File: src/rtl/mem_acc_pkg.sv
// Shared definitions for the unaligned memory port.
// Contents: access-size encodings, the FSM state enum, and a helper that
// turns an access size into a byte mask (saturated later to the RAM width).
// Optional feature macro used by the design: UNALIGNED_MEM_PORT_TRAP_EN.
package mem_acc_pkg;

  // Widest access the size encoding can express (dword).
  localparam int MAX_BYTES = 8;

  typedef enum logic [1:0] {
    SZ_B = 2'd0,
    SZ_H = 2'd1,
    SZ_W = 2'd2,
    SZ_D = 2'd3
  } size_e;

  typedef enum logic [2:0] {
    ST_IDLE  = 3'd0,
    ST_BEAT1 = 3'd1,
    ST_CAP0  = 3'd2,
    ST_CAP1  = 3'd3,
    ST_RESP  = 3'd4
  } state_e;

  // Low-order ones mask covering 1<<size bytes. Truncating it to the RAM
  // width yields min(1<<size, BYTES) ones, which is the clamped access size.
  function automatic logic [MAX_BYTES-1:0] size_mask(input logic [1:0] size);
    logic [MAX_BYTES-1:0] m;
    case (size)
      SZ_B:    m = 8'h01;
      SZ_H:    m = 8'h03;
      SZ_W:    m = 8'h0F;
      SZ_D:    m = 8'hFF;
      default: m = 8'h00;
    endcase
    return m;
  endfunction

endpackage

File: src/rtl/unaligned_mem_port_if.sv
// Bus bundle for the unaligned memory port: CPU request/response channel and
// the RAM-side word interface.
//   req_*  : load/store request from the CPU (valid/ready handshake)
//   rsp_*  : one-cycle completion pulse with load data and error flag
//   mem_*  : word address, write strobe, byte enables and data to the RAM
// Modports: slave = the port logic, master = the CPU plus RAM surroundings.
// Optional feature macro used by the design: UNALIGNED_MEM_PORT_TRAP_EN.
interface unaligned_mem_port_if #(
  parameter int DATA_W = 32,
  parameter int ADDR_W = 32,
  parameter int MEM_AW = 10
) ();
  localparam int BYTES = DATA_W / 8;

  logic              req_valid;
  logic              req_ready;
  logic              req_we;
  logic [1:0]        req_size;
  logic              req_signed;
  logic [ADDR_W-1:0] req_addr;
  logic [DATA_W-1:0] req_wdata;
  logic              rsp_valid;
  logic [DATA_W-1:0] rsp_rdata;
  logic              rsp_err;
  logic [MEM_AW-1:0] mem_addr;
  logic              mem_we;
  logic [BYTES-1:0]  mem_be;
  logic [DATA_W-1:0] mem_wdata;
  logic [DATA_W-1:0] mem_rdata;

  modport slave (
    input  req_valid, req_we, req_size, req_signed, req_addr, req_wdata, mem_rdata,
    output req_ready, rsp_valid, rsp_rdata, rsp_err, mem_addr, mem_we, mem_be, mem_wdata
  );

  modport master (
    output req_valid, req_we, req_size, req_signed, req_addr, req_wdata, mem_rdata,
    input  req_ready, rsp_valid, rsp_rdata, rsp_err, mem_addr, mem_we, mem_be, mem_wdata
  );
endinterface

File: src/rtl/unaligned_mem_port_byte_lane_align.sv
// Combinational byte-lane steering for unaligned accesses.
// Store path: st_size_i/st_off_i/st_wdata_i -> first-word (lo) and
//   second-word (hi) byte enables and write data, plus cross_o when the
//   access spills into the next RAM word.
// Load path: ld_lo_i/ld_hi_i (two consecutive RAM words) shifted right by
//   ld_off_i bytes, masked to the access size, zero/sign extended -> ld_data_o.
// Optional feature macro used by the design: UNALIGNED_MEM_PORT_TRAP_EN.
module byte_lane_align
  import mem_acc_pkg::*;
#(
  parameter  int DATA_W = 32,
  localparam int BYTES  = DATA_W / 8,
  localparam int OFF_W  = $clog2(BYTES)
) (
  input  logic [1:0]        st_size_i,
  input  logic [OFF_W-1:0]  st_off_i,
  input  logic [DATA_W-1:0] st_wdata_i,
  output logic [BYTES-1:0]  st_be_lo_o,
  output logic [BYTES-1:0]  st_be_hi_o,
  output logic [DATA_W-1:0] st_wd_lo_o,
  output logic [DATA_W-1:0] st_wd_hi_o,
  output logic              cross_o,
  input  logic [1:0]        ld_size_i,
  input  logic [OFF_W-1:0]  ld_off_i,
  input  logic              ld_signed_i,
  input  logic [DATA_W-1:0] ld_lo_i,
  input  logic [DATA_W-1:0] ld_hi_i,
  output logic [DATA_W-1:0] ld_data_o
);
  logic [BYTES-1:0]    st_mask_s;
  logic [BYTES-1:0]    ld_mask_s;
  logic [2*BYTES-1:0]  st_be_ext_s;
  logic [2*DATA_W-1:0] st_wd_ext_s;
  logic [DATA_W-1:0]   ld_shift_s;
  logic                ld_sign_s;

  assign st_mask_s = BYTES'(size_mask(st_size_i));
  assign ld_mask_s = BYTES'(size_mask(ld_size_i));

  // Store lanes: shift mask/data across a two-word window; the upper half is
  // what lands in the following RAM word, so any bit there means a crossing.
  always_comb begin
    st_be_ext_s = {{BYTES{1'b0}}, st_mask_s} << st_off_i;
    st_wd_ext_s = {{DATA_W{1'b0}}, st_wdata_i} << {st_off_i, 3'b000};
  end

  assign st_be_lo_o = st_be_ext_s[BYTES-1:0];
  assign st_be_hi_o = st_be_ext_s[2*BYTES-1:BYTES];
  assign st_wd_lo_o = st_wd_ext_s[DATA_W-1:0];
  assign st_wd_hi_o = st_wd_ext_s[2*DATA_W-1:DATA_W];
  assign cross_o    = |st_be_ext_s[2*BYTES-1:BYTES];

  // Load lanes: the sign comes from the top byte inside the mask; lanes
  // outside the mask are filled with it (full-width loads have no such lanes).
  always_comb begin
    ld_shift_s = DATA_W'({ld_hi_i, ld_lo_i} >> {ld_off_i, 3'b000});
    ld_sign_s  = 1'b0;
    for (int i = 0; i < BYTES; i++) begin
      ld_sign_s = ld_mask_s[i] ? (ld_signed_i & ld_shift_s[8*i+7]) : ld_sign_s;
    end
    for (int i = 0; i < BYTES; i++) begin
      ld_data_o[8*i +: 8] = ld_mask_s[i] ? ld_shift_s[8*i +: 8] : {8{ld_sign_s}};
    end
  end

endmodule

File: src/rtl/unaligned_mem_port.sv
// Byte-addressed load/store front end for a word-organised synchronous RAM
// (1-cycle read latency, per-byte write enables). Accesses that straddle two
// RAM words are split into two beats; aligned ones use a single beat.
// Ports: clka (posedge clock), rst_n (async active-low reset),
//   bus_io (slave modport: CPU request/response + RAM word interface).
// Optional feature macro: UNALIGNED_MEM_PORT_TRAP_EN -- when defined, a
//   crossing access does not touch the RAM and completes with rsp_err=1.
module unaligned_mem_port
  import mem_acc_pkg::*;
#(
  parameter int DATA_W = 32,
  parameter int ADDR_W = 32,
  parameter int MEM_AW = 10
) (
  input logic                 clka,
  input logic                 rst_n,
  unaligned_mem_port_if.slave bus_io
);
  localparam int BYTES = DATA_W / 8;
  localparam int OFF_W = $clog2(BYTES);

  state_e            state_q;
  logic              rsp_valid_q;
  logic              rsp_err_q;
  logic [DATA_W-1:0] rsp_rdata_q;
  logic [MEM_AW-1:0] addr_q;
  logic              we1_q;
  logic [BYTES-1:0]  be1_q;
  logic [DATA_W-1:0] wd1_q;
  logic [DATA_W-1:0] lo_q;
  logic [OFF_W-1:0]  off_q;
  logic [1:0]        size_q;
  logic              signed_q;

  logic [MEM_AW-1:0] w_s;
  logic [OFF_W-1:0]  off_s;
  logic              accept_s;
  logic              cross_s;
  logic              trap_s;
  logic              unused_addr_s;
  logic [BYTES-1:0]  st_be_lo_s;
  logic [BYTES-1:0]  st_be_hi_s;
  logic [DATA_W-1:0] st_wd_lo_s;
  logic [DATA_W-1:0] st_wd_hi_s;
  logic [DATA_W-1:0] ld_lo_s;
  logic [DATA_W-1:0] ld_hi_s;
  logic [DATA_W-1:0] ld_data_s;
  logic [MEM_AW-1:0] mem_addr_s;
  logic              mem_we_s;
  logic [BYTES-1:0]  mem_be_s;
  logic [DATA_W-1:0] mem_wdata_s;

  // Word index wraps modulo 2^MEM_AW; address bits above it are ignored.
  assign w_s           = bus_io.req_addr[OFF_W +: MEM_AW];
  assign off_s         = bus_io.req_addr[OFF_W-1:0];
  assign unused_addr_s = ^bus_io.req_addr;
  assign accept_s      = bus_io.req_valid && (state_q == ST_IDLE);

`ifdef UNALIGNED_MEM_PORT_TRAP_EN
  assign trap_s = cross_s;
`else
  assign trap_s = 1'b0;
`endif

  byte_lane_align #(.DATA_W(DATA_W)) u_align (
    .st_size_i   (bus_io.req_size),
    .st_off_i    (off_s),
    .st_wdata_i  (bus_io.req_wdata),
    .st_be_lo_o  (st_be_lo_s),
    .st_be_hi_o  (st_be_hi_s),
    .st_wd_lo_o  (st_wd_lo_s),
    .st_wd_hi_o  (st_wd_hi_s),
    .cross_o     (cross_s),
    .ld_size_i   (size_q),
    .ld_off_i    (off_q),
    .ld_signed_i (signed_q),
    .ld_lo_i     (ld_lo_s),
    .ld_hi_i     (ld_hi_s),
    .ld_data_o   (ld_data_s)
  );

  // Load window: CAP1 pairs the saved first word with the second word now on
  // mem_rdata; CAP0 only needs the single word currently returned.
  always_comb begin
    if (state_q == ST_CAP1) begin
      ld_lo_s = lo_q;
      ld_hi_s = bus_io.mem_rdata;
    end else begin
      ld_lo_s = bus_io.mem_rdata;
      ld_hi_s = '0;
    end
  end

  // RAM drive: the first beat must reach the RAM in the accept cycle, so it
  // is steered straight from the request; the second beat comes from flops.
  always_comb begin
    mem_addr_s  = addr_q;
    mem_we_s    = we1_q;
    mem_be_s    = be1_q;
    mem_wdata_s = wd1_q;
    if (state_q == ST_IDLE && bus_io.req_valid) begin
      mem_addr_s = w_s;
      if (bus_io.req_we && !trap_s) begin
        mem_we_s    = 1'b1;
        mem_be_s    = st_be_lo_s;
        mem_wdata_s = st_wd_lo_s;
      end else begin
        mem_we_s    = 1'b0;
        mem_be_s    = '0;
        mem_wdata_s = '0;
      end
    end else begin
      mem_addr_s = addr_q;
    end
  end

  assign bus_io.mem_addr  = mem_addr_s;
  assign bus_io.mem_we    = mem_we_s;
  assign bus_io.mem_be    = mem_be_s;
  assign bus_io.mem_wdata = mem_wdata_s;
  assign bus_io.req_ready = (state_q == ST_IDLE);
  assign bus_io.rsp_valid = rsp_valid_q;
  assign bus_io.rsp_rdata = rsp_rdata_q;
  assign bus_io.rsp_err   = rsp_err_q;

  // Access sequencer: accept, optional second beat, capture, one-cycle response.
  always_ff @(posedge clka or negedge rst_n) begin
    if (!rst_n) begin
      state_q     <= ST_IDLE;
      rsp_valid_q <= 1'b0;
      rsp_err_q   <= 1'b0;
      rsp_rdata_q <= '0;
      addr_q      <= '0;
      we1_q       <= 1'b0;
      be1_q       <= '0;
      wd1_q       <= '0;
      lo_q        <= '0;
      off_q       <= '0;
      size_q      <= 2'd0;
      signed_q    <= 1'b0;
    end else begin
      case (state_q)
        ST_IDLE: begin
          rsp_valid_q <= 1'b0;
          rsp_err_q   <= 1'b0;
          if (accept_s) begin
            off_q    <= off_s;
            size_q   <= bus_io.req_size;
            signed_q <= bus_io.req_signed;
            addr_q   <= w_s + MEM_AW'(1);
            if (trap_s) begin
              state_q     <= ST_RESP;
              rsp_valid_q <= 1'b1;
              rsp_err_q   <= 1'b1;
              rsp_rdata_q <= '0;
            end else if (bus_io.req_we && cross_s) begin
              state_q <= ST_BEAT1;
              we1_q   <= 1'b1;
              be1_q   <= st_be_hi_s;
              wd1_q   <= st_wd_hi_s;
            end else if (bus_io.req_we) begin
              state_q     <= ST_RESP;
              rsp_valid_q <= 1'b1;
              rsp_rdata_q <= '0;
            end else begin
              state_q <= cross_s ? ST_BEAT1 : ST_CAP0;
            end
          end
        end
        ST_BEAT1: begin
          if (we1_q) begin
            // Second store beat is on the bus this cycle; drop it afterwards.
            we1_q       <= 1'b0;
            be1_q       <= '0;
            wd1_q       <= '0;
            state_q     <= ST_RESP;
            rsp_valid_q <= 1'b1;
            rsp_rdata_q <= '0;
          end else begin
            lo_q    <= bus_io.mem_rdata;
            state_q <= ST_CAP1;
          end
        end
        ST_CAP0, ST_CAP1: begin
          rsp_rdata_q <= ld_data_s;
          rsp_valid_q <= 1'b1;
          state_q     <= ST_RESP;
        end
        ST_RESP: begin
          rsp_valid_q <= 1'b0;
          rsp_err_q   <= 1'b0;
          state_q     <= ST_IDLE;
        end
        default: begin
          rsp_valid_q <= 1'b0;
          rsp_err_q   <= 1'b0;
          state_q     <= ST_IDLE;
        end
      endcase
    end
  end

endmodule
File: src/flat_wrapper.sv
// flat-port wrapper written by rule: the top's interface ports become plain ports
module unaligned_mem_port_flat import mem_acc_pkg::*;
#(
  parameter int DATA_W = 32,
  parameter int ADDR_W = 32,
  parameter int MEM_AW = 10
)
  (clka, rst_n, bus_io_req_valid, bus_io_req_we, bus_io_req_size, bus_io_req_signed, bus_io_req_addr, bus_io_req_wdata, bus_io_mem_rdata, bus_io_req_ready, bus_io_rsp_valid, bus_io_rsp_rdata, bus_io_rsp_err, bus_io_mem_addr, bus_io_mem_we, bus_io_mem_be, bus_io_mem_wdata);
  unaligned_mem_port_if #(.DATA_W(DATA_W), .ADDR_W(ADDR_W), .MEM_AW(MEM_AW)) bus_io_i ();
  input logic clka;
  input logic rst_n;
  input wire logic [$bits(bus_io_i.req_valid)-1:0] bus_io_req_valid;
  input wire logic [$bits(bus_io_i.req_we)-1:0] bus_io_req_we;
  input wire logic [$bits(bus_io_i.req_size)-1:0] bus_io_req_size;
  input wire logic [$bits(bus_io_i.req_signed)-1:0] bus_io_req_signed;
  input wire logic [$bits(bus_io_i.req_addr)-1:0] bus_io_req_addr;
  input wire logic [$bits(bus_io_i.req_wdata)-1:0] bus_io_req_wdata;
  input wire logic [$bits(bus_io_i.mem_rdata)-1:0] bus_io_mem_rdata;
  output wire logic [$bits(bus_io_i.req_ready)-1:0] bus_io_req_ready;
  output wire logic [$bits(bus_io_i.rsp_valid)-1:0] bus_io_rsp_valid;
  output wire logic [$bits(bus_io_i.rsp_rdata)-1:0] bus_io_rsp_rdata;
  output wire logic [$bits(bus_io_i.rsp_err)-1:0] bus_io_rsp_err;
  output wire logic [$bits(bus_io_i.mem_addr)-1:0] bus_io_mem_addr;
  output wire logic [$bits(bus_io_i.mem_we)-1:0] bus_io_mem_we;
  output wire logic [$bits(bus_io_i.mem_be)-1:0] bus_io_mem_be;
  output wire logic [$bits(bus_io_i.mem_wdata)-1:0] bus_io_mem_wdata;
  assign bus_io_i.req_valid = bus_io_req_valid;
  assign bus_io_i.req_we = bus_io_req_we;
  assign bus_io_i.req_size = bus_io_req_size;
  assign bus_io_i.req_signed = bus_io_req_signed;
  assign bus_io_i.req_addr = bus_io_req_addr;
  assign bus_io_i.req_wdata = bus_io_req_wdata;
  assign bus_io_i.mem_rdata = bus_io_mem_rdata;
  assign bus_io_req_ready = bus_io_i.req_ready;
  assign bus_io_rsp_valid = bus_io_i.rsp_valid;
  assign bus_io_rsp_rdata = bus_io_i.rsp_rdata;
  assign bus_io_rsp_err = bus_io_i.rsp_err;
  assign bus_io_mem_addr = bus_io_i.mem_addr;
  assign bus_io_mem_we = bus_io_i.mem_we;
  assign bus_io_mem_be = bus_io_i.mem_be;
  assign bus_io_mem_wdata = bus_io_i.mem_wdata;
  unaligned_mem_port #(.DATA_W(DATA_W), .ADDR_W(ADDR_W), .MEM_AW(MEM_AW)) u_core (.clka(clka), .rst_n(rst_n), .bus_io(bus_io_i));
endmodule
File: config.mk
export PLATFORM = ihp-sg13g2
export DESIGN_NAME = unaligned_mem_port_flat
export DESIGN_NICKNAME = d
export VERILOG_FILES = /design/src/rtl/mem_acc_pkg.sv /design/src/rtl/unaligned_mem_port_if.sv /design/src/rtl/unaligned_mem_port_byte_lane_align.sv /design/src/rtl/unaligned_mem_port.sv /design/src/flat_wrapper.sv
export SDC_FILE = /design/constraint.sdc
export NUM_CORES = 1
export LEC_CHECK = 0
export BUFFER_PORTS_ARGS = -buffer_cell sg13g2_buf_2
export CAP_MARGIN = 15
export CORE_MARGIN = 25
export CORE_UTILIZATION = 34
export DETAILED_ROUTE_END_ITERATION = 6
export MAX_ROUTING_LAYER = Metal4
export SLEW_MARGIN = 10
export SYNTH_ARGS = -nofsm -noshare
export SYNTH_HDL_FRONTEND = slang
export SYNTH_HIERARCHICAL = 1
export SYNTH_SLANG_ARGS = --single-unit
export TNS_END_PERCENT = 30
File: constraint.sdc
create_clock -name clka -period 5 [get_ports clka]
set_input_delay 0.5 -clock clka [delete_from_list [all_inputs] [get_ports clka]]
set_output_delay 0.5 -clock clka [all_outputs]
set_load 0.02 [all_outputs]
==> metrics.txt, run 1 <==
boundary pin count 185; root buf cell sg13g2_buf_8; Metal4 Wirelength 371 µm; crit path capture type output pin; final weighted congestion in routability-driven placement 0.731; PwrDens 294 nW/µm²; latest clock arrival within the worst-skew pair 370 ps; crit-path max FO 8; Post-Place Cell Area 16,000 µm²; run status finished, violations left; die area 67,000 µm²; clk slew on worst S/H paths 20 ps; setup violators final 0; Antenna diodes 0; drt drc 0; number of rows in the core area 54; hold crit path type flop to flop; tap cell count 0; critical path data arrival time 2190 ps; Final Net Count 1,223; width of the die 259 µm; TritonCTS clock tree done; final-layout fill cell count 2,604; global route total overflow 0; count of maximum capacitance violations 0; sum of Metal3 wire segment lengths after detailed routing 15,300 µm; storage element area 5880 µm²; Max Clock Skew 7.29 ps; residual antenna-violating net count after detailed routing 0; leakage 1.67 µW; routed wire length 33,600 µm; cell depth of the worst min-delay path 2; Worst Setup Path Type flop to output pin; r2r worst-path depth 13; area grow syn2layout 18.3%; Max transition margin 66.1%; Metal2 Wirelength 17,900 µm; buffers from clock root to sink, at most 3; Final Critical Period 2690 ps; final worst path period share 53.8%; final-report hold violation count 0; count of instances resized after the clock tree is built 0; critical path required time 4500 ps; vias in the first global route 7,240; PortBufs 163; area of the multi-input gates 7440 µm²; Post-Syn Area 14,800 µm²; worst supply voltage drop on vdd 0.00539 V; non-filler instance count after layout 1,126; mean post-synth cell area 17.0 µm²; unrepaired setup endpoints after global routing no; initial antenna violation count 0; initial core utilization 34.9%; max-slew violations 0; count of placed standard cells including taps 1,069; number of H-tree branching levels 5; maximum number of pins on one net before global-route repair 17; upper clock frequency limit 371 MHz; post-detailed-placement half-perimeter wirelength 27,200 µm; post-detailed-route wirelength per cell 29.8 µm; max-fanout violation count 1; average vias per placed instance 5.86; most frequent standard cell in the layout excluding fill and tap cells sg13g2_buf_2; slack of the worst reg-to-reg path 2610 ps; Hold WS 287 ps; y dimension of the die 259 µm; global-route wire length before repair 50,500 µm; hold-fix buffer count after cts 0; ratio of cells with drive above 1 in the final layout 21.8%; post-route cell area 17,500 µm²; floorplan core area 42,400 µm²; number of warnings issued by yosys 5; failing checks max-fanout violations; pin slew with the least headroom to its limit 851 ps; number of buffers inserted by post-CTS setup repair 0; aggregate global-route resource usage 9.20%; post-synthesis instance total 869; Setup TNS Final 0 ps; post-layout total power 5140 µW; number of iterations in the first detailed-routing pass 4; CTS Sinks 120; drt first-iter violations 266; type of origin of the critical path flop; commonest non-fill, non-tap cells in the layout sg13g2_buf_2, sg13g2_nand2_1, sg13g2_dfrbpq_1; total via count after detailed routing 6,603; total clock buffers created by CTS 49
final timing paths:
kind	endpoint	from
min	u_core/addr_q[4]$_DFFE_PN0P_	u_core/addr_q[4]$_DFFE_PN0P_
max reg2reg	u_core/bus_io.rsp_rdata[30]$_DFFE_PN0P_	u_core/state_q[1]$_DFFE_PN0P_
max	bus_io_mem_wdata[19]	u_core/state_q[2]$_DFFE_PN0P_
min reg2reg	u_core/addr_q[4]$_DFFE_PN0P_	u_core/addr_q[4]$_DFFE_PN0P_
max in group asynchronous	u_core/bus_io.rsp_rdata[29]$_DFFE_PN0P_	rst_n
min in group asynchronous	u_core/wd1_q[28]$_DFFE_PN0P_	rst_n
worst max-delay path, cell delays in order, from the launching register on:
cell and delay (ps):
sg13g2_dfrbpq_1 220, sg13g2_nor3_2 230, sg13g2_nand2_2 180, sg13g2_buf_1 160, sg13g2_buf_1 160, sg13g2_buf_1 140, sg13g2_buf_1 150, sg13g2_buf_1 150
sg13g2_buf_1 150, sg13g2_o21ai_1 150, sg13g2_buf_2 140
flip-flops by register name (all words and copies together) (netlist names):
| signal | cells |
|---|---|
| u_core/addr_q | 10 |
| u_core/state_q | 3 |
| u_core/wd1_q | 32 |
| u_core/bus_io.rsp_rdata | 32 |
| u_core/be1_q | 4 |
| u_core/we1_q | 1 |
| u_core/bus_io.rsp_valid | 1 |
| u_core/off_q | 2 |
| u_core/size_q | 2 |
| u_core/lo_q | 32 |
| u_core/signed_q | 1 |
layer usage:
layer   global-route usage [%]  vias to the layer above  part of all wire (%)
Metal2                    16.1                     2990                    53
Metal4                  0.0719                        0                   1.1
Metal1                       -                     3536                     -
Metal5                       -                        -                     0
Metal3                    11.0                       77                    46
report_power, final:
part	internal [µW]	switching [µW]
Sequential	1890	136
Combinational	865	919
Clock	951	385
stage by stage:
stage,worst slack (ps),util [%]
after floorplan,3160,-
after global placement,2540,37.7
after detailed placement,2540,37.7
after CTS,2260,41.3
after global routing,2060,41.3
final,2310,41.3
layout make-up:
type                            instances  share of cell area (%)
Multi-Input combinational cell        610                    42.5
Sequential cell                       120                    33.6
Timing Repair Buffer                  272                    13.0
Clock buffer                           49                    8.58
Inverter                               57                    1.77
Tie cell                               10                   0.414
Clock inverter                          8                   0.249
No activity file was read; power rests on OpenSTA's default activity.
==> run 2, diff against run 1 <==
==> constraint.sdc (replaced) <==
create_clock -name clka -period 2.5 [get_ports clka]
set_input_delay 0.25 -clock clka [delete_from_list [all_inputs] [get_ports clka]]
set_output_delay 0.25 -clock clka [all_outputs]
set_load 0.02 [all_outputs]
==> run 2 against run 1 <==
  * The flow still finishes with violations (max-fanout violations)
  * Combinational power up 100%
  * Clock skew about the same
  * Sequential cell count unchanged
  * Global-route usage about the same
  * Via count up 0.71%
  * Sequential power up 100%
  * Count of clock-buffer cells in the layout unchanged
  * Clock power up 99%
  * Cell count up 0.36%
  * Non-clock buffer count up 4
  * Power up 100%
  * Largest cell class unchanged
  * Highest routed layer unchanged
==> metrics.txt, run 2 (synthesis gave the netlist of run 1 again) <==
run status finished, violations left; failing checks max-fanout violations; count of placed standard cells including taps 1,073 (+0.37%); commonest non-fill, non-tap cells in the layout sg13g2_buf_2, sg13g2_nand2_1, sg13g2_dfrbpq_1; Metal2 Wirelength 17,600 µm (-1.6%); unrepaired setup endpoints after global routing no; area grow syn2layout 18.6%; end-of-flow core utilization 41.4% (+0.11 points); setup violators final 0 (unchanged); final weighted congestion in routability-driven placement 0.721 (-1.4%); non-filler instance count after layout 1,130 (+0.36%); global-route wire length before repair 50,300 µm (-0.44%); leakage 1.66 µW (-0.57%); hold-fix buffer count after cts 0 (unchanged); cell depth of the worst min-delay path 2 (unchanged); crit-path max FO 8 (unchanged); area of the multi-input gates 7440 µm² (unchanged); routed wire length 33,400 µm (-0.48%); tap cell count 0 (unchanged); root buf cell sg13g2_buf_8; vias in the first global route 7,146 (-1.3%); final-report hold violation count 0 (unchanged); residual antenna-violating net count after detailed routing 0 (unchanged); post-route cell area 17,600 µm² (+0.26%); worst-case hold path end point u_core/lo_q[27]$_DFFE_PN0P_; launch point of the worst hold path bus_io_mem_rdata[27]; global routing Metal3 resource utilization 11.0% (+0.041 points); Max Clock Skew 7.55 ps (+0.262 ps); worst supply voltage drop on vdd 0.00853 V (+58%); cell seen most often among critical-path stages sg13g2_buf_1; Post-Place Cell Area 16,000 µm² (+0.28%); start of the worst register-to-register path u_core/state_q[1]$_DFFE_PN0P_; drt drc 0 (unchanged); floorplan core area 42,400 µm² (unchanged); aggregate global-route resource usage 9.16% (-0.040 points); TritonCTS clock tree done; Setup TNS Final 0 ps (unchanged); CTS Sinks 120 (unchanged); number of iterations in the first detailed-routing pass 4 (unchanged); total via count after detailed routing 6,650 (+0.71%); global route total overflow 0 (unchanged); clk slew on worst S/H paths 30 ps (about the same); critical path required time 2760 ps (-1740 ps); average vias per placed instance 5.88 (+0.36%); Metal4 capacity usage during global routing 0% (-0.072 points); max-slew violations 0 (unchanged); RR Endpoint u_core/bus_io.rsp_rdata[22]$_DFFE_PN0P_; r2r worst-path depth 12 (-1); Metal4 Wirelength 297 µm (-20%); critical path data arrival time 2380 ps (+190 ps); die area 67,000 µm² (unchanged); final worst path period share 84.8%; Metal2 global-route usage 16.0% (-0.11 points); buffers from clock root to sink, at most 3 (unchanged); count of maximum capacitance violations 0 (unchanged); initial core utilization 34.9% (unchanged); count of instances resized after the clock tree is built 0 (unchanged); Worst Setup Path Type flop to flop; boundary pin count 185 (unchanged); worst stage delay on the critical path 230 ps (about the same); Final Net Count 1,227 (+0.33%); critical path cell sequence inv_1 -> nor2_2 -> and2_1 -> buf_1 -> mux2_1 -> mux2_1 -> a22oi_1 -> and3_1 -> buf_1 -> buf_1 -> o21ai_1 -> a21o_1; Int Power 7420 µW (+100%); pin slew with the least headroom to its limit 385 ps (-466 ps); Max transition margin 84.7% (+19 points); number of H-tree branching levels 5 (unchanged); maximum number of pins on one net before global-route repair 17 (unchanged); hold crit path type input port to flop; y dimension of the die 259 µm (unchanged); ratio of cells with drive above 1 in the final layout 22.6% (+0.72 points); GRT Max-Usage Layer Metal2; setup slack after placement 381 ps (-2150 ps); portion of total power attributed to sequential cells 39.4% (about the same); post-detailed-route wirelength per cell 29.6 µm (-0.83%); storage element area 5880 µm² (unchanged); fin worst setup slack 379 ps (-1930 ps); PortBufs 163 (unchanged); number of buffers inserted by post-CTS setup repair 0 (unchanged); switching part of the total power 27.9% (-0.11 points); initial antenna violation count 0 (unchanged); max-fanout violation count 1 (unchanged); drt first-iter violations 262 (-1.5%); final-layout fill cell count 2,641 (+1.4%); type of origin of the critical path flop; crit path capture type flop; sum of Metal3 wire segment lengths after detailed routing 15,500 µm (+1.3%); logic gate share of total power 34.7% (about the same); post-detailed-placement half-perimeter wirelength 27,300 µm (+0.37%); PwrDens 586 nW/µm² (+100%); latest clock arrival within the worst-skew pair 370 ps (about the same); total clock buffers created by CTS 49 (unchanged); slack of the worst reg-to-reg path 380 ps (-2230 ps); number of rows in the core area 54 (unchanged); most frequent standard cell in the layout excluding fill and tap cells sg13g2_buf_2; clock share of power 25.9% (about the same); Final Critical Period 2120 ps; upper clock frequency limit 472 MHz; Max stage delay cell, worst path sg13g2_and3_1; width of the die 259 µm (unchanged); net load switching power 2870 µW (+99%); Antenna diodes 0 (unchanged)
run 2: worst max path at each step:
stage               slack, ps                                 endpoint                           from  cells after the start
CTS                       400  u_core/bus_io.rsp_rdata[22]$_DFFE_PN0P_  u_core/state_q[1]$_DFFE_PN0P_                     12
detailed placement        380  u_core/bus_io.rsp_rdata[22]$_DFFE_PN0P_  u_core/state_q[1]$_DFFE_PN0P_                     12
floorplan                 870  u_core/bus_io.rsp_rdata[17]$_DFFE_PN0P_  u_core/state_q[1]$_DFFE_PN0P_                     13
finish                    380  u_core/bus_io.rsp_rdata[22]$_DFFE_PN0P_  u_core/state_q[1]$_DFFE_PN0P_                     12
global route              250  u_core/bus_io.rsp_rdata[22]$_DFFE_PN0P_  u_core/state_q[1]$_DFFE_PN0P_                     12
global placement          430  u_core/bus_io.rsp_rdata[30]$_DFFE_PN0P_  u_core/state_q[1]$_DFFE_PN0P_                     12
run 2: layout make-up:
| cell class | instances | area share (%) |
|---|---|---|
| Clock buffer | 49 | 8.56 |
| Multi-Input combinational cell | 610 | 42.4 |
| Sequential cell | 120 | 33.5 |
| Inverter | 57 | 1.77 |
| Timing Repair Buffer | 276 | 13.2 |
| Clock inverter | 8 | 0.248 |
| Tie cell | 10 | 0.413 |
run 2: worst max-delay path: cells and delay by family, from the launching register on:
| family | cells | cell delay (ps) |
|---|---|---|
| AO/OA/AOI/OAI | 3 | 340 |
| AND/OR/NAND/NOR | 3 | 560 |
| multiplexers | 2 | 360 |
| flip-flops | 1 | 190 |
| buffers and inverters | 4 | 560 |
run 2: power groups by stage:
stage / clock [µW] / combinational (µW) / sequential [µW]
2_1_floorplan: 0 / 2880 / 4090
3_3_place_gp: 0 / 3570 / 4060
3_5_place_dp: 0 / 3610 / 4070
4_1_cts: 2700 / 3630 / 4060
5_1_grt: 2810 / 3890 / 4120
6_report: 2670 / 3570 / 4050
run 2: metrics by stage:
step                hold slack (ps)  power, µW
floorplan                       266       6980
global placement                275       7630
detailed placement              281       7690
CTS                            61.1      10400
global route                   59.0      10800
finish                         89.5      10300
run 2: layer usage:
layer / share of wire [%] / vias to the layer above
Metal2: 53 / 3052
Metal3: 46 / 52
Metal5: 0 / -
Metal1: - / 3546
Metal4: 0.89 / 0
==> run 3, diff against run 2 <==
==> constraint.sdc (replaced) <==
create_clock -name clka -period 1.9 [get_ports clka]
set_input_delay 0.19 -clock clka [delete_from_list [all_inputs] [get_ports clka]]
set_output_delay 0.19 -clock clka [all_outputs]
set_load 0.02 [all_outputs]
==> run 3 against run 2 <==
  * The flow still finishes with violations (max-fanout violations)
  * Routed wire length rose by 1.6%
  * Utilization rose by 0.38 points
  * Final area rose by 0.93%
  * Critical endpoint is now u_core/bus_io.rsp_rdata[12]$_DFFE_PN0P_
  * Combinational power rose by 35%
  * Worst hold slack got worse by 58 ps
  * Cell count rose by 1.4%
  * Die area did not move
==> metrics.txt, run 3 (synthesis gave the netlist of run 1 again) <==
Setup TNS Final 0 ps (unchanged); initial core utilization 34.9% (unchanged); hold crit path type input port to flop; most frequent standard cell in the layout excluding fill and tap cells sg13g2_buf_2; total clock buffers created by CTS 49 (unchanged); start of the worst register-to-register path u_core/state_q[1]$_DFFE_PN0P_; max-fanout violation count 1 (unchanged); clk slew on worst S/H paths 20 ps (about the same); post-layout total power 13,700 µW (+33%); tap cell count 0 (unchanged); width of the die 259 µm (unchanged); run status finished, violations left; drt first-iter violations 320 (+22%); drt drc 0 (unchanged); floorplan core area 42,400 µm² (unchanged); cell depth of the worst min-delay path 2 (unchanged); total via count after detailed routing 6,694 (+0.66%); post-detailed-placement half-perimeter wirelength 27,600 µm (+1.1%); average vias per placed instance 5.84 (-0.74%); TritonCTS clock tree done; residual antenna-violating net count after detailed routing 0 (unchanged); RR Endpoint u_core/bus_io.rsp_rdata[12]$_DFFE_PN0P_; Final Net Count 1,243 (+1.3%); setup violators final 0 (unchanged); maximum number of pins on one net before global-route repair 17 (unchanged); crit path capture type flop; global-route wire length before repair 50,800 µm (+0.94%); startpoint of the most critical setup path u_core/state_q[1]$_DFFE_PN0P_; aggregate global-route resource usage 9.28% (+0.11 points); final-layout fill cell count 2,622 (-0.72%); r2r worst-path depth 10 (-2); global route total overflow 0 (unchanged); Worst Setup Path Type flop to flop; leakage 1.65 µW (-0.42%); worst setup path end u_core/bus_io.rsp_rdata[12]$_DFFE_PN0P_; buffers from clock root to sink, at most 3 (unchanged); initial antenna violation count 0 (unchanged); routed wire length 34,000 µm (+1.6%); number of iterations in the first detailed-routing pass 4 (unchanged); upper clock frequency limit 564 MHz (+20%); PwrDens 770 nW/µm² (+31%); area grow syn2layout 19.7%; critical path required time 2150 ps (-610 ps); max-slew violations 0 (unchanged); slack of the worst reg-to-reg path 130 ps (-250 ps); vias in the first global route 7,214 (+0.95%); failing checks max-fanout violations; boundary pin count 185 (unchanged); pin slew with the least headroom to its limit 395 ps (+10.8 ps); die area 67,000 µm² (unchanged); commonest non-fill, non-tap cells in the layout sg13g2_buf_2, sg13g2_nand2_1, sg13g2_dfrbpq_1; launch point of the worst hold path bus_io_req_signed; type of origin of the critical path flop; latest clock arrival within the worst-skew pair 370 ps (about the same); Max Clock Skew 8.44 ps (+0.881 ps); worst supply voltage drop on vdd 0.00888 V (+4.1%); ratio of cells with drive above 1 in the final layout 23.1% (+0.56 points); critical path data arrival time 2020 ps (-360 ps); count of maximum capacitance violations 0 (unchanged); post-detailed-route wirelength per cell 29.6 µm (+0.16%); fin worst setup slack 126 ps (-253 ps); setup slack after placement 116 ps (-265 ps); root buf cell sg13g2_buf_8; Final Critical Period 1770 ps (-347 ps); number of rows in the core area 54 (unchanged); Max transition margin 84.2% (-0.43 points); number of H-tree branching levels 5 (unchanged); Antenna diodes 0 (unchanged); CTS Sinks 120 (unchanged); final-report hold violation count 0 (unchanged); y dimension of the die 259 µm (unchanged); final worst path period share 93.4% (+8.5 points); final weighted congestion in routability-driven placement 0.718 (-0.43%); crit-path max FO 8 (unchanged); PortBufs 163 (unchanged)
## run 3: critical path, cell delays in order, from the launching register on
cell             delay (ps)
sg13g2_dfrbpq_1         200
sg13g2_inv_1             80
sg13g2_nor2_2            60
sg13g2_and2_1           200
sg13g2_buf_1            160
sg13g2_buf_2            160
sg13g2_buf_1            140
sg13g2_mux2_1           200
sg13g2_mux4_1           230
sg13g2_a21o_1           140
sg13g2_a21o_1           100
## run 3: timing repair
action / 4_1_cts / 5_1_grt
hold buffers: 0 / 1
gates cloned: 0 / 0
endpoints found under the hold margin: 0 / 1
gates resized for setup: 0 / 7
endpoints found under the setup margin: 18 / 28
setup buffers: 1 / 3
pin swaps: 1 / 4
## run 3: layout make-up
class	instances	area, µm²	share of cell area (%)
inverter	57	310	1.75
multi-input combinational	610	7440	42.0
tie	10	72.6	0.409
timing repair buffer	292	2480	14.0
clock inverter	8	43.5	0.246
clock buffer	49	1500	8.48
sequential	120	5880	33.2
## run 3: worst min path at each step
| stage | to | slack [ps] |
|---|---|---|
| 3_5_place_dp | u_core/addr_q[9]$_DFFE_PN0P_ | 280 |
| 2_1_floorplan | u_core/addr_q[1]$_DFFE_PN0P_ | 270 |
| 4_1_cts | u_core/lo_q[9]$_DFFE_PN0P_ | 2 |
| 5_1_grt | u_core/addr_q[9]$_DFFE_PN0P_ | 5 |
| 6_report | u_core/signed_q$_DFFE_PN0P_ | 30 |
| 3_3_place_gp | u_core/addr_q[9]$_DFFE_PN0P_ | 280 |
## run 3: layer usage
metal | vias up | track usage (%) | wire length [µm]
Metal1 | 3588 | - | -
Metal2 | 3032 | 16.2 | 17900
Metal3 | 74 | 11.0 | 15500
Metal4 | 0 | 0.0784 | 520
Metal5 | - | - | 0
## run 3: metrics by stage
step	cells	area, µm²	hold WS [ps]	util, %
2_1_floorplan	877	14900	266	-
3_3_place_gp	1084	16100	275	38.0
3_5_place_dp	1084	16100	282	38.0
4_1_cts	1142	17700	1.63	41.7
5_1_grt	1146	17700	4.55	41.8
6_report	1146	17700	31.3	41.8
## run 3: where the power goes
part,total [µW],switching (µW),internal (µW)
registers,5330,367,4960
clock network,3490,991,2500
logic,4830,2460,2370
total,13700,3810,9840
